**src/rtl/tone_sequencer.sv**
```systemverilog
// Step-sequenced tone generator: 16-step note pattern, phase accumulator, selectable
// waveform and attack/decay envelope, producing an offset-binary sample per sample tick.
module tone_sequencer #(
  parameter int unsigned    SAMPLE_DIV   = 1024,
  parameter int unsigned    STEP_SAMPLES = 4096,
  parameter int unsigned    DECAY_DIV    = 16,
  parameter logic [127:0]   PATTERN      = 128'h0
) (
  input  logic        clk,
  input  logic        rst_n,
  input  logic        run,
  input  logic [1:0]  wave_sel,
  output logic [15:0] sample_out,
  output logic        sample_strobe,
  output logic [3:0]  step_index,
  output logic        note_active
);

  localparam int unsigned TW = $clog2(SAMPLE_DIV);
  localparam int unsigned SW = $clog2(STEP_SAMPLES);
  localparam int unsigned DW = (DECAY_DIV > 1) ? $clog2(DECAY_DIV) : 1;
  localparam logic [TW-1:0] TICK_MAX = TW'(SAMPLE_DIV - 1);
  localparam logic [SW-1:0] STEP_MAX = SW'(STEP_SAMPLES - 1);
  localparam logic [DW-1:0] DEC_MAX  = DW'(DECAY_DIV - 1);

  typedef enum logic [1:0] {IDLE, ATTACK, DECAY, REST} state_e;

  state_e        state_q, state_d;
  logic [TW-1:0] tick_cnt_q, tick_cnt_d;
  logic [SW-1:0] step_cnt_q, step_cnt_d;
  logic [DW-1:0] dec_cnt_q, dec_cnt_d;
  logic [15:0]   phase_q, phase_d;
  logic [7:0]    env_q, env_d;
  logic [1:0]    wave_q, wave_d;
  logic [3:0]    step_q, step_d;
  logic [15:0]   sample_q, sample_d;
  logic          strobe_q, strobe_d;

  logic          tick, step_end;
  logic [3:0]    step_nxt;
  logic [7:0]    code_cur, code_nxt;
  logic [15:0]   inc;
  logic [8:0]    env_sum;
  logic [7:0]    env_att;
  logic [7:0]    tri_t, w;
  logic [15:0]   prod;

  always_ff @(posedge clk or negedge rst_n) begin
    if (!rst_n) begin
      state_q <= IDLE;
    end else begin
      state_q <= state_d;
    end
  end

  always_ff @(posedge clk or negedge rst_n) begin
    if (!rst_n) begin
      tick_cnt_q <= '0;
      step_cnt_q <= '0;
      dec_cnt_q  <= '0;
      phase_q    <= '0;
      env_q      <= '0;
      wave_q     <= '0;
      step_q     <= '0;
      sample_q   <= 16'h8000;
      strobe_q   <= 1'b0;
    end else begin
      tick_cnt_q <= tick_cnt_d;
      step_cnt_q <= step_cnt_d;
      dec_cnt_q  <= dec_cnt_d;
      phase_q    <= phase_d;
      env_q      <= env_d;
      wave_q     <= wave_d;
      step_q     <= step_d;
      sample_q   <= sample_d;
      strobe_q   <= strobe_d;
    end
  end

  always_comb begin
    step_nxt = step_q + 4'd1;
    code_cur = PATTERN[{step_q, 3'b000} +: 8];
    code_nxt = PATTERN[{step_nxt, 3'b000} +: 8];
    inc      = {4'b0000, code_cur, 4'b0000};
    tick     = run && (state_q != IDLE) && (tick_cnt_q == TICK_MAX);
    step_end = tick && (step_cnt_q == STEP_MAX);
    env_sum  = {1'b0, env_q} + 9'd16;
    env_att  = env_sum[8] ? 8'hFF : env_sum[7:0];
    tri_t    = phase_q[15] ? ~phase_q[14:7] : phase_q[14:7];
    unique case (wave_q)
      2'd1:    w = phase_q[15:8] ^ 8'h80;
      2'd2:    w = tri_t ^ 8'h80;
      default: w = phase_q[15] ? 8'h80 : 8'h7F;
    endcase
    // Low 16 bits of an unsigned product of sign-extended operands equal the signed product.
    prod = {{8{w[7]}}, w} * {8'h00, env_q};
  end

  always_comb begin
    state_d = state_q;
    unique case (state_q)
      IDLE: begin
        if (run) state_d = (PATTERN[7:0] == 8'h00) ? REST : ATTACK;
      end
      ATTACK, DECAY, REST: begin
        if (!run) begin
          state_d = IDLE;
        end else if (step_end) begin
          state_d = (code_nxt == 8'h00) ? REST : ATTACK;
        end else if (tick && state_q == ATTACK && env_att == 8'hFF) begin
          state_d = DECAY;
        end
      end
    endcase
  end

  always_comb begin
    tick_cnt_d = tick_cnt_q;
    step_cnt_d = step_cnt_q;
    dec_cnt_d  = dec_cnt_q;
    phase_d    = phase_q;
    env_d      = env_q;
    wave_d     = wave_q;
    step_d     = step_q;
    sample_d   = sample_q;
    strobe_d   = 1'b0;
    if (state_q == IDLE || !run) begin
      tick_cnt_d = '0;
      step_cnt_d = '0;
      dec_cnt_d  = '0;
      phase_d    = '0;
      env_d      = '0;
      step_d     = '0;
      sample_d   = 16'h8000;
      if (run) wave_d = wave_sel;
    end else begin
      tick_cnt_d = (tick_cnt_q == TICK_MAX) ? '0 : tick_cnt_q + TW'(1);
      if (tick) begin
        sample_d = prod ^ 16'h8000;
        strobe_d = 1'b1;
        if (step_end) begin
          step_d     = step_nxt;
          step_cnt_d = '0;
          dec_cnt_d  = '0;
          phase_d    = '0;
          env_d      = '0;
          wave_d     = wave_sel;
        end else begin
          step_cnt_d = step_cnt_q + SW'(1);
          unique case (state_q)
            ATTACK: begin
              phase_d = phase_q + inc;
              env_d   = env_att;
            end
            DECAY: begin
              phase_d = phase_q + inc;
              if (dec_cnt_q == DEC_MAX) begin
                dec_cnt_d = '0;
                env_d     = (env_q == 8'h00) ? 8'h00 : env_q - 8'd1;
              end else begin
                dec_cnt_d = dec_cnt_q + DW'(1);
              end
            end
            default: env_d = '0;
          endcase
        end
      end
    end
  end

  always_comb begin
    sample_out    = sample_q;
    sample_strobe = strobe_q;
    step_index    = step_q;
    note_active   = (state_q == ATTACK) || (state_q == DECAY);
  end

endmodule

```
**config.mk**
```make
export PLATFORM = ihp-sg13g2
export DESIGN_NAME = tone_sequencer
export DESIGN_NICKNAME = d
export VERILOG_FILES = /design/src/rtl/tone_sequencer.sv
export SDC_FILE = /design/constraint.sdc
export NUM_CORES = 1
export LEC_CHECK = 0
export ABC_AREA = 0
export BUFFER_PORTS_ARGS = -buffer_cell sg13g2_buf_1
export CORE_MARGIN = 24
export CORE_UTILIZATION = 57
export DETAILED_ROUTE_END_ITERATION = 8
export HOLD_SLACK_MARGIN = 0.12
export PLACE_DENSITY = 0.87
export SETUP_SLACK_MARGIN = 0.15
export SLEW_MARGIN = 0
export SYNTH_ARGS = -nofsm -noshare
export SYNTH_HDL_FRONTEND = slang
export SYNTH_SLANG_ARGS = --single-unit
```
**constraint.sdc**
```tcl
create_clock -name clk -period 2.28 [get_ports clk]
set_input_delay 0.342 -clock clk [delete_from_list [all_inputs] [get_ports clk]]
set_output_delay 0.342 -clock clk [all_outputs]
set_load 0.02 [all_outputs]
```
==> results of run 1 <==
power by group through the flow:
stage	Sequential, mW	Clock, mW	Combinational [mW]
floorplan	1.45	0	0.488
global placement	1.45	0	0.670
detailed placement	1.45	0	0.693
CTS	1.44	0.847	0.774
global route	1.44	0.904	0.939
finish	1.44	0.846	0.868
stage by stage:
step / power (mW) / std cells
finish: 3.15 / 839
global route: 3.28 / 839
global placement: 2.12 / 730
floorplan: 1.93 / 642
CTS: 3.06 / 794
detailed placement: 2.14 / 730
area by class of cell:
cell class                      instances  share of cell area, %
Multi-Input combinational cell        513                   50.5
Sequential cell                        59                   27.6
Timing Repair Buffer                  229                   17.1
Clock buffer                           17                   3.71
Inverter                               16                  0.860
Clock inverter                          5                  0.258
layer usage:
metal | track usage (%) | wire length, µm
Metal2 | 25.4 | 10600
Metal5 | 0 | 79
Metal4 | 1.11 | 3160
Metal3 | 12.6 | 8170
timing repair:
action	CTS	global route
endpoints found under the hold margin	0	0
setup endpoints to repair	22	25
resized for setup	39	14
pin swaps	40	30
setup buffers	42	45
state kept, by name, indices dropped and copies added, names as in the netlist:
register       count
tick_cnt_q        10
wave_q             2
env_q              8
state_q            2
dec_cnt_q          4
step_cnt_q        12
sample_strobe      1
sample_out        16
step_index         4
path summary, 6_finish.rpt:
| check | cells after the start | to | from |
|---|---|---|---|
| worst min register to register | 2 | sample_out[4]$_DFFE_PN0P_ | sample_out[4]$_DFFE_PN0P_ |
| min in group asynchronous | 2 | tick_cnt_q[3]$_DFF_PN0_ | rst_n |
| worst max-delay path | 17 | sample_out[13]$_DFFE_PN0P_ | env_q[2]$_DFFE_PN0P_ |
| max in group asynchronous | 3 | env_q[1]$_DFFE_PN0P_ | rst_n |
| worst min-delay path | 2 | wave_q[0]$_DFFE_PN0P_ | wave_sel[0] |
| worst max register to register | 17 | sample_out[13]$_DFFE_PN0P_ | env_q[2]$_DFFE_PN0P_ |
placed cells by master (no fill, tap or decap), drive strengths merged:
cell type / instances
nor3: 17
buf: 246
and4: 5
a221oi: 16
and3: 4
or2: 9
or3: 7
nor2: 89
xnor2: 44
nand2b: 14
xor2: 27
and2: 17
a21o: 11
nor2b: 15
a21oi: 55
nand4: 12
nand3b: 2
nand2: 53
o21ai: 52
a22oi: 12
nand3: 29
nor4: 9
inv: 21
dfrbpq: 59
mux2: 10
or4: 4
kinds of logic (layout without fill, tap and decap cells):
family	count (synthesis)	after routing	share of synthesized area [%]
DFF	59	59	33.1
muxes	10	10	2.08
buffers and inverters	70	267	7.41
and+or+nand+nor	286	286	28.7
AOI/OAI and AO/OA	146	146	17.0
xor gates and xnor gates	71	71	11.8
==> impl_metrics.toml, run 1 <==
[status]
result_of_the_run = "complete, but fails checks"
violations_in_the_final_reports = "fanout limit, setup timing"

[pwr]
pwr-share-comb_pct = 27.5
cellLeakagePower_nw = 345
seq_power_share_pct = 45.7
worst_ir_drop_vdd_v = 0.00495
clkPwrFrac_pct = 26.8
cellPowerDensity_mw_per_mm2 = 299
power.switching_fraction_pct = 26.2
netSwitchingPower_mw = 0.827
internal-power_mw = 2.33

[layout]
multiInputGateArea_mm2 = 0.00533
fill_cells = 662
design_area_mm2 = 0.0106
diodes = 0
layout.nets = 841
drive_above_1_share_pct = 11.0
ff_latch_area_mm2 = 0.00291
layout.core_utilization_pct = 70.7
syn2layout_area_growth_pct = 20.8

[die]
die_width_um = 172
floorplan.initialDensity_pct = 58.6
row_count = 32
ioPinCount = 27
coreArea_mm2 = 0.0149
dieArea_mm2 = 0.0295
tapcell.inserted = 0
die_y_um = 172

[grt]
grt_pass1_wl_um = 32100
gr-usage-all-layers_pct = 9.38
via_count_of_the_first_global_routing_pass = 5094
number_of_antenna_violations_at_the_first_check_in_global_routing = 0
largest_net_degree_at_the_start_of_global_routing = 17
grt_overflow = 0

[sta]
final.setup.worst_slack_ns = -0.310
slew_at_the_pin_closest_to_its_max_slew_limit_ns = 0.348
hold-worst-slack_ns = 0.196
setup_repair_after_global_routing_missed_its_margin = "yes"
fin_crit_sh_pct = 114
number_of_max_fanout_violations_in_the_final_report = 1
min_period_ns = 2.59
timing.final.max_slew_violations = 0
final_hold_viol_count = 0
achievable_clock_frequency_ghz = 0.386
finalSetupViolations = 9
timing.clock.skew_ns = 0.00520
worst_case_headroom_to_the_max_slew_limit_pct = 86.1
totalNegativeSetupSlack_ns = -1.96

[synth]
yosys-top-cells-area = "sg13g2_dfrbpq_1, sg13g2_xnor2_1, sg13g2_nor2_1"
sequential_element_share_of_the_synthesized_area_pct = 33.1
syn_area_mm2 = 0.00874
synth_top_flop_cell = "sg13g2_dfrbpq_1"
most_frequently_used_cell_type_in_the_post_synthesis_netlist = "sg13g2_nor2_1"
gate_count_after_technology_mapping = 642
yosysTopAreaCell = "sg13g2_dfrbpq_1"
yosys-top-cells-count = "sg13g2_nor2_1, sg13g2_dfrbpq_1, sg13g2_a21oi_1"
ys_seq_elements = 59
synth_fp_nets = 647
yosys_top_cell_area_share_pct = 33.1
syn_avg_cell_area_um2 = 13.6
yosys_warnings = 1
yosysUniqueCellTypes = 37

[worst_hold_path]
worst_hold_path_type = "primary input to flip-flop"

[worst_setup_path]
critical-path-max-stage-delay_ns = 0.23
ff2ff_setup_slack_ns = -0.31
type_of_element_launching_the_critical_path = "flip-flop"
worstSetupEndpointType = "flip-flop"
path_buf_inv = 5
timing.critical_path.required_ns = 2.49
worst_path_dominant_cell_family = "compound AO/OA/AOI/OAI gates"
critPathArrivalTime_ns = 2.80
worstPathMaxFanout = 8
worstPathCellList = "buf_2 > inv_2 > a21oi_2 > xnor2_1 > buf_2 > o21ai_1 > buf_1 > a21o_1 > xnor2_1 > xnor2_1 > buf_1 > a21oi_2 > a221oi_1 > or3_1 > a21oi_2 > nor4_2 > nor3_2"
setup.worst_path.class = "flip-flop to flip-flop"
cp_slowest_cell = "sg13g2_dfrbpq_2"

[place]
io_buffer_count = 26
postPlaceCellArea_mm2 = 0.00926
pre_cts_ws_ns = -0.183
gpl.final_weighted_congestion = 0.531
hpwl_um = 14700

[detailed_routing]
routed_wire_length_per_instance_um = 26.2
route.vias.total = 5737
first_pass_iters = 5
totalWireLength_um = 22000
detailedRoute.firstIterationViolations = 625
drt-vias-per-instance = 6.84
drc = 0
antenna_violating_nets_post_route = 0

[cts]
cts-root-buf = "sg13g2_buf_4"
worst_setup_hold_path_clk_slew_ns = 0.03
cts-hold-fix-buffers = 0
cts_tree = "built"
cts_max_level = 4
cts.sinks = 59
max-clock-path-buffers = 2
cts_made_buffers = 17
worst_skew_pair.late_latency_ns = 0.34

[flow_run]
timing.max_cap.violations = 0
Note: power is estimated with default switching activity, not from simulation.
==> inputs of run 2 (changes only) <==
- SETUP_SLACK_MARGIN: 0.15 -> 0.3
==> impl_metrics.toml, run 2 (same netlist as run 1, synthesis figures left out) <==
[cts]
worst_setup_hold_path_clk_slew_ns = 0.04
cts-hold-fix-buffers = 0
cts_tree = "built"
cts_made_buffers = 17
cts-root-buf = "sg13g2_buf_4"
cts.sinks = 59
cts_max_level = 4
max-clock-path-buffers = 2
worst_skew_pair.late_latency_ns = 0.35

[die]
floorplan.initialDensity_pct = 58.6
row_count = 32
coreArea_mm2 = 0.0149
dieArea_mm2 = 0.0295
die_y_um = 172
tapcell.inserted = 0
ioPinCount = 27
die_width_um = 172

[place]
hpwl_um = 14900
post-place-cells = 739
gpl.final_weighted_congestion = 0.507
io_buffer_count = 26

[detailed_routing]
routed_wire_length_per_instance_um = 33.3
route.vias.total = 6946
first_pass_iters = 5
antenna_violating_nets_post_route = 0
totalWireLength_um = 30200
drt-vias-per-instance = 7.67
detailedRoute.firstIterationViolations = 1075
drc = 0

[sta]
setup_repair_after_global_routing_missed_its_margin = "yes"
final.setup.worst_slack_ns = -0.482
final_hold_viol_count = 0
number_of_max_fanout_violations_in_the_final_report = 1
achievable_clock_frequency_ghz = 0.362
timing.clock.skew_ns = 0.0145
totalNegativeSetupSlack_ns = -3.24
slew_at_the_pin_closest_to_its_max_slew_limit_ns = 0.422
fin_crit_sh_pct = 121
worst_case_headroom_to_the_max_slew_limit_pct = 83.2
hold-worst-slack_ns = 0.196
finalSetupViolations = 9
timing.final.max_slew_violations = 0
min_period_ns = 2.76

[flow_run]
timing.max_cap.violations = 0

[worst_setup_path]
critPathArrivalTime_ns = 2.96
cp_slowest_cell = "sg13g2_dfrbpq_2"
worstPathCellList = "xnor2_1 > buf_2 > buf_1 > xnor2_1 > a21o_1 > buf_1 > nor3_1 > o21ai_1 > nand4_1 > buf_4 > mux2_2 > a21oi_2 > a221oi_1 > or3_1 > a21oi_1 > o21ai_1 > o21ai_1"
worst_path_dominant_cell_family = "compound AO/OA/AOI/OAI gates"
worstSetupEndpointType = "flip-flop"
path_buf_inv = 4
critical-path-max-stage-delay_ns = 0.24
cp_num_cells = 17
path_common_cell = "sg13g2_o21ai_1"
timing.critical_path.required_ns = 2.48
type_of_element_launching_the_critical_path = "flip-flop"
r2r_cells = 17
worstPathMaxFanout = 7
setup.worst_path.class = "flip-flop to flip-flop"

[pwr]
worst_ir_drop_vdd_v = 0.00581
cellLeakagePower_nw = 313
cellPowerDensity_mw_per_mm2 = 307
fin_total_pwr_mw = 3.53

[layout]
layout.nets = 908
drive_above_1_share_pct = 16.4
most-common-layout-cells = "sg13g2_buf_1, sg13g2_nor2_1, sg13g2_o21ai_1"
largest_register_ff_count = 16
mostFrequentLayoutCell = "sg13g2_buf_1"
syn2layout_area_growth_pct = 31.8
fill_cells = 555
diodes = 0
instances_no_fill = 906

[worst_hold_path]
min_delay_path_depth = 2
worst_hold_path_type = "primary input to flip-flop"

[grt]
grt_pass1_wl_um = 38900
grt_overflow = 0
via_count_of_the_first_global_routing_pass = 5743
gr-usage-all-layers_pct = 11.6
number_of_antenna_violations_at_the_first_check_in_global_routing = 0
largest_net_degree_at_the_start_of_global_routing = 17

[status]
result_of_the_run = "complete, but fails checks"
violations_in_the_final_reports = "fanout limit, setup timing"
-- run 2: cell types whose count changed in the layout (fill, tap and decap cells not counted), sizes merged --
cell | previous run | this run
buf | 246 | 313
-- run 2: area by class of cell --
type	instances	area, µm²	share of cell area [%]
Inverter	16	90.7	0.788
Clock buffer	17	392	3.40
Sequential cell	59	2910	25.3
Clock inverter	5	27.2	0.236
Multi-Input combinational cell	513	5430	47.1
Timing Repair Buffer	296	2670	23.2
-- run 2: path summary, 6_finish.rpt --
check,start,slack (ns),end
setup / recovery,env_q[3]$_DFFE_PN0P_,-0.48,sample_out[14]$_DFFE_PN0P_
hold / removal,run,0.20,state_q[1]$_DFFE_PN0P_
setup reg to reg,env_q[3]$_DFFE_PN0P_,-0.48,sample_out[14]$_DFFE_PN0P_
hold reg to reg,sample_out[2]$_DFFE_PN0P_,0.31,sample_out[2]$_DFFE_PN0P_
max in group asynchronous,rst_n,1.37,env_q[1]$_DFFE_PN0P_
min in group asynchronous,rst_n,0.30,dec_cnt_q[3]$_DFFE_PN0P_
-- run 2: per-layer routing --
metal | global-route usage, % | routed length (µm)
Metal3 | 15.0 | 10300
Metal4 | 2.56 | 7540
Metal5 | 0 | 341
Metal2 | 30.9 | 12000
-- run 2: power breakdown --
group          internal, mW  switching (mW)  total, mW
registers              1.42          0.0159       1.44
clock network         0.537           0.374      0.911
logic                 0.539           0.642       1.18
-- run 2: repair_timing --
action                                  CTS  global route
endpoints found under the setup margin   27            38
gates resized for setup                  50            73
pin swaps                                45            34
setup buffers                           111            34
-- run 2: stage by stage --
stage	cell area (µm²)	worst slack, ns	utilization, %
finish	11500	-0.482	77.2
global route	11500	-0.536	77.2
CTS	10800	0.0552	72.6
detailed placement	9370	-0.144	62.8
global placement	9370	0.0280	62.8
floorplan	8770	0.168	-
-- run 2: worst reg2reg max path: cells and delay by family, from the launching register on --
family | cells | stage delay [ns]
buffers and inverters | 4 | 0.44
muxes | 1 | 0.21
AOI/OAI and AO/OA | 7 | 0.97
xor gates and xnor gates | 2 | 0.25
DFF | 1 | 0.24
and+or+nand+nor | 3 | 0.51
==> inputs of run 3 (changes only) <==
- ABC_CLOCK_PERIOD_IN_PS: default -> 2930
- CORE_UTILIZATION: 57 -> 58
- PLACE_DENSITY: 0.87 -> 0.85
- clock period: 2.28 -> 2.93 ns (I/O delays scaled with it)
==> impl_metrics.toml, run 3 (same netlist as run 1, synthesis figures left out) <==
[grt]
grt_pass1_wl_um = 28100
grt_overflow = 0
number_of_antenna_violations_at_the_first_check_in_global_routing = 0
gr-usage-all-layers_pct = 8.22
via_count_of_the_first_global_routing_pass = 4537
largest_net_degree_at_the_start_of_global_routing = 17

[detailed_routing]
routed_wire_length_on_metal4_um = 1410
drt-vias-per-instance = 6.92
wl_metal2_um = 8820
first_pass_iters = 5
totalWireLength_um = 17900
drc = 0
wl_metal3_um = 7660
route.vias.total = 5018
detailedRoute.firstIterationViolations = 577
routed_wire_length_per_instance_um = 24.7
antenna_violating_nets_post_route = 0
highest_layer = "Metal5"

[pwr]
clkPwrFrac_pct = 28.5
netSwitchingPower_mw = 0.572
worst_ir_drop_vdd_v = 0.00447
fin_total_pwr_mw = 2.30
seq_power_share_pct = 48.6
power.switching_fraction_pct = 24.8
cellPowerDensity_mw_per_mm2 = 242
pwr-share-comb_pct = 22.9
internal-power_mw = 1.73
cellLeakagePower_nw = 356

[sta]
achievable_clock_frequency_ghz = 0.404
fin_crit_sh_pct = 84.4
final_hold_viol_count = 0
hold-worst-slack_ns = 0.297
slew_at_the_pin_closest_to_its_max_slew_limit_ns = 0.401
finalSetupViolations = 0
timing.clock.skew_ns = 0.00531
number_of_max_fanout_violations_in_the_final_report = 1
worst_case_headroom_to_the_max_slew_limit_pct = 84.0
min_period_ns = 2.47
timing.final.max_slew_violations = 0
totalNegativeSetupSlack_ns = 0
setup_repair_after_global_routing_missed_its_margin = "no"

[die]
tapcell.inserted = 0
ioPinCount = 27
die_y_um = 171
floorplan.initialDensity_pct = 60.9
coreArea_mm2 = 0.0143
row_count = 31
dieArea_mm2 = 0.0292
die_width_um = 171

[status]
result_of_the_run = "complete, but fails checks"
violations_in_the_final_reports = "fanout limit"

[layout]
instances_no_fill = 725
diodes = 0
fill_cells = 693
layout.nets = 727
most-common-layout-cells = "sg13g2_buf_1, sg13g2_nor2_1, sg13g2_dfrbpq_1"
drive_above_1_share_pct = 7.17
mostFrequentLayoutCell = "sg13g2_buf_1"
layout.core_utilization_pct = 66.4
syn2layout_area_growth_pct = 8.91
largest_register_ff_count = 16

[worst_setup_path]
critPathArrivalTime_ns = 2.67
setup.worst_path.class = "flip-flop to flip-flop"
timing.critical_path.required_ns = 3.13
type_of_element_launching_the_critical_path = "flip-flop"
worstPathMaxFanout = 8
worstSetupEndpointType = "flip-flop"

[place]
post-place-cells = 678
io_buffer_count = 26
gpl.final_weighted_congestion = 0.531
hpwl_um = 13700

[cts]
cts_max_level = 4
cts.sinks = 59
cts_tree = "built"
cts-root-buf = "sg13g2_buf_4"
cts-hold-fix-buffers = 0
worst_setup_hold_path_clk_slew_ns = 0.03
max-clock-path-buffers = 2
worst_skew_pair.late_latency_ns = 0.33
cts_made_buffers = 17

[flow_run]
timing.max_cap.violations = 0

[worst_hold_path]
worst_hold_path_type = "flip-flop to flip-flop"
## run 3: changes by cell type in the layout (fill, tap and decap cells not counted), sizes merged
cell	delta
buf	-181
## run 3: layout make-up
cell class              count  area, µm²  area share [%]
multi-input cells         513       5220            54.8
clock buffers              17        392            4.12
flip-flops and latches     59       2900            30.4
repair buffers            115        891            9.36
clock inverters             5       27.2           0.286
inverters                  16       90.7           0.953
## run 3: repair_timing
action                                 4_1_cts  5_1_grt
setup endpoints to repair                    0       19
setup buffers                                0       25
endpoints found under the hold margin        0        0
gates resized for setup                      0       23
## run 3: path summary, 6_finish.rpt
check	start	endpoint	slack [ns]	cells after the start
setup / recovery	env_q[1]$_DFFE_PN0P_	sample_out[14]$_DFFE_PN0P_	0.46	15
hold / removal	sample_out[9]$_DFFE_PN0P_	sample_out[9]$_DFFE_PN0P_	0.30	2
setup reg to reg	env_q[1]$_DFFE_PN0P_	sample_out[14]$_DFFE_PN0P_	0.46	15
hold reg to reg	sample_out[9]$_DFFE_PN0P_	sample_out[9]$_DFFE_PN0P_	0.30	2
max in group asynchronous	rst_n	sample_out[10]$_DFFE_PN0P_	1.85	4
min in group asynchronous	rst_n	dec_cnt_q[0]$_DFFE_PN0P_	0.35	1
## run 3: worst max-delay path, cell delays in order (launching register included)
cell	delay, ns
sg13g2_dfrbpq_1	0.27
sg13g2_buf_2	0.15
sg13g2_buf_1	0.14
sg13g2_and2_1	0.18
sg13g2_mux2_1	0.13
sg13g2_a221oi_1	0.13
sg13g2_o21ai_1	0.07
sg13g2_a21o_1	0.16
sg13g2_nand4_1	0.13
sg13g2_mux2_2	0.19
sg13g2_a21oi_2	0.13
sg13g2_a221oi_1	0.13
sg13g2_or3_1	0.21
sg13g2_a21oi_1	0.13
sg13g2_o21ai_1	0.09
sg13g2_o21ai_1	0.10
## run 3: layer usage
layer	vias to the layer above	global-route usage, %
Metal4	10	0.264
Metal1	2416	-
Metal5	-	0
Metal3	292	12.3
Metal2	2300	21.3
## run 3: power groups by stage
stage	registers, mW	clock network [mW]	logic [mW]
after floorplan	1.12	0	0.380
after global placement	1.13	0	0.469
after detailed placement	1.13	0	0.488
after CTS	1.12	0.666	0.490
after global routing	1.12	0.702	0.583
final	1.12	0.656	0.529
## run 3: metrics by stage
stage | area (µm²) | setup WS (ns)
CTS | 9260 | 0.332
finish | 9520 | 0.456
floorplan | 8740 | 0.747
global route | 9520 | 0.279
global placement | 8840 | 0.422
detailed placement | 8840 | 0.355
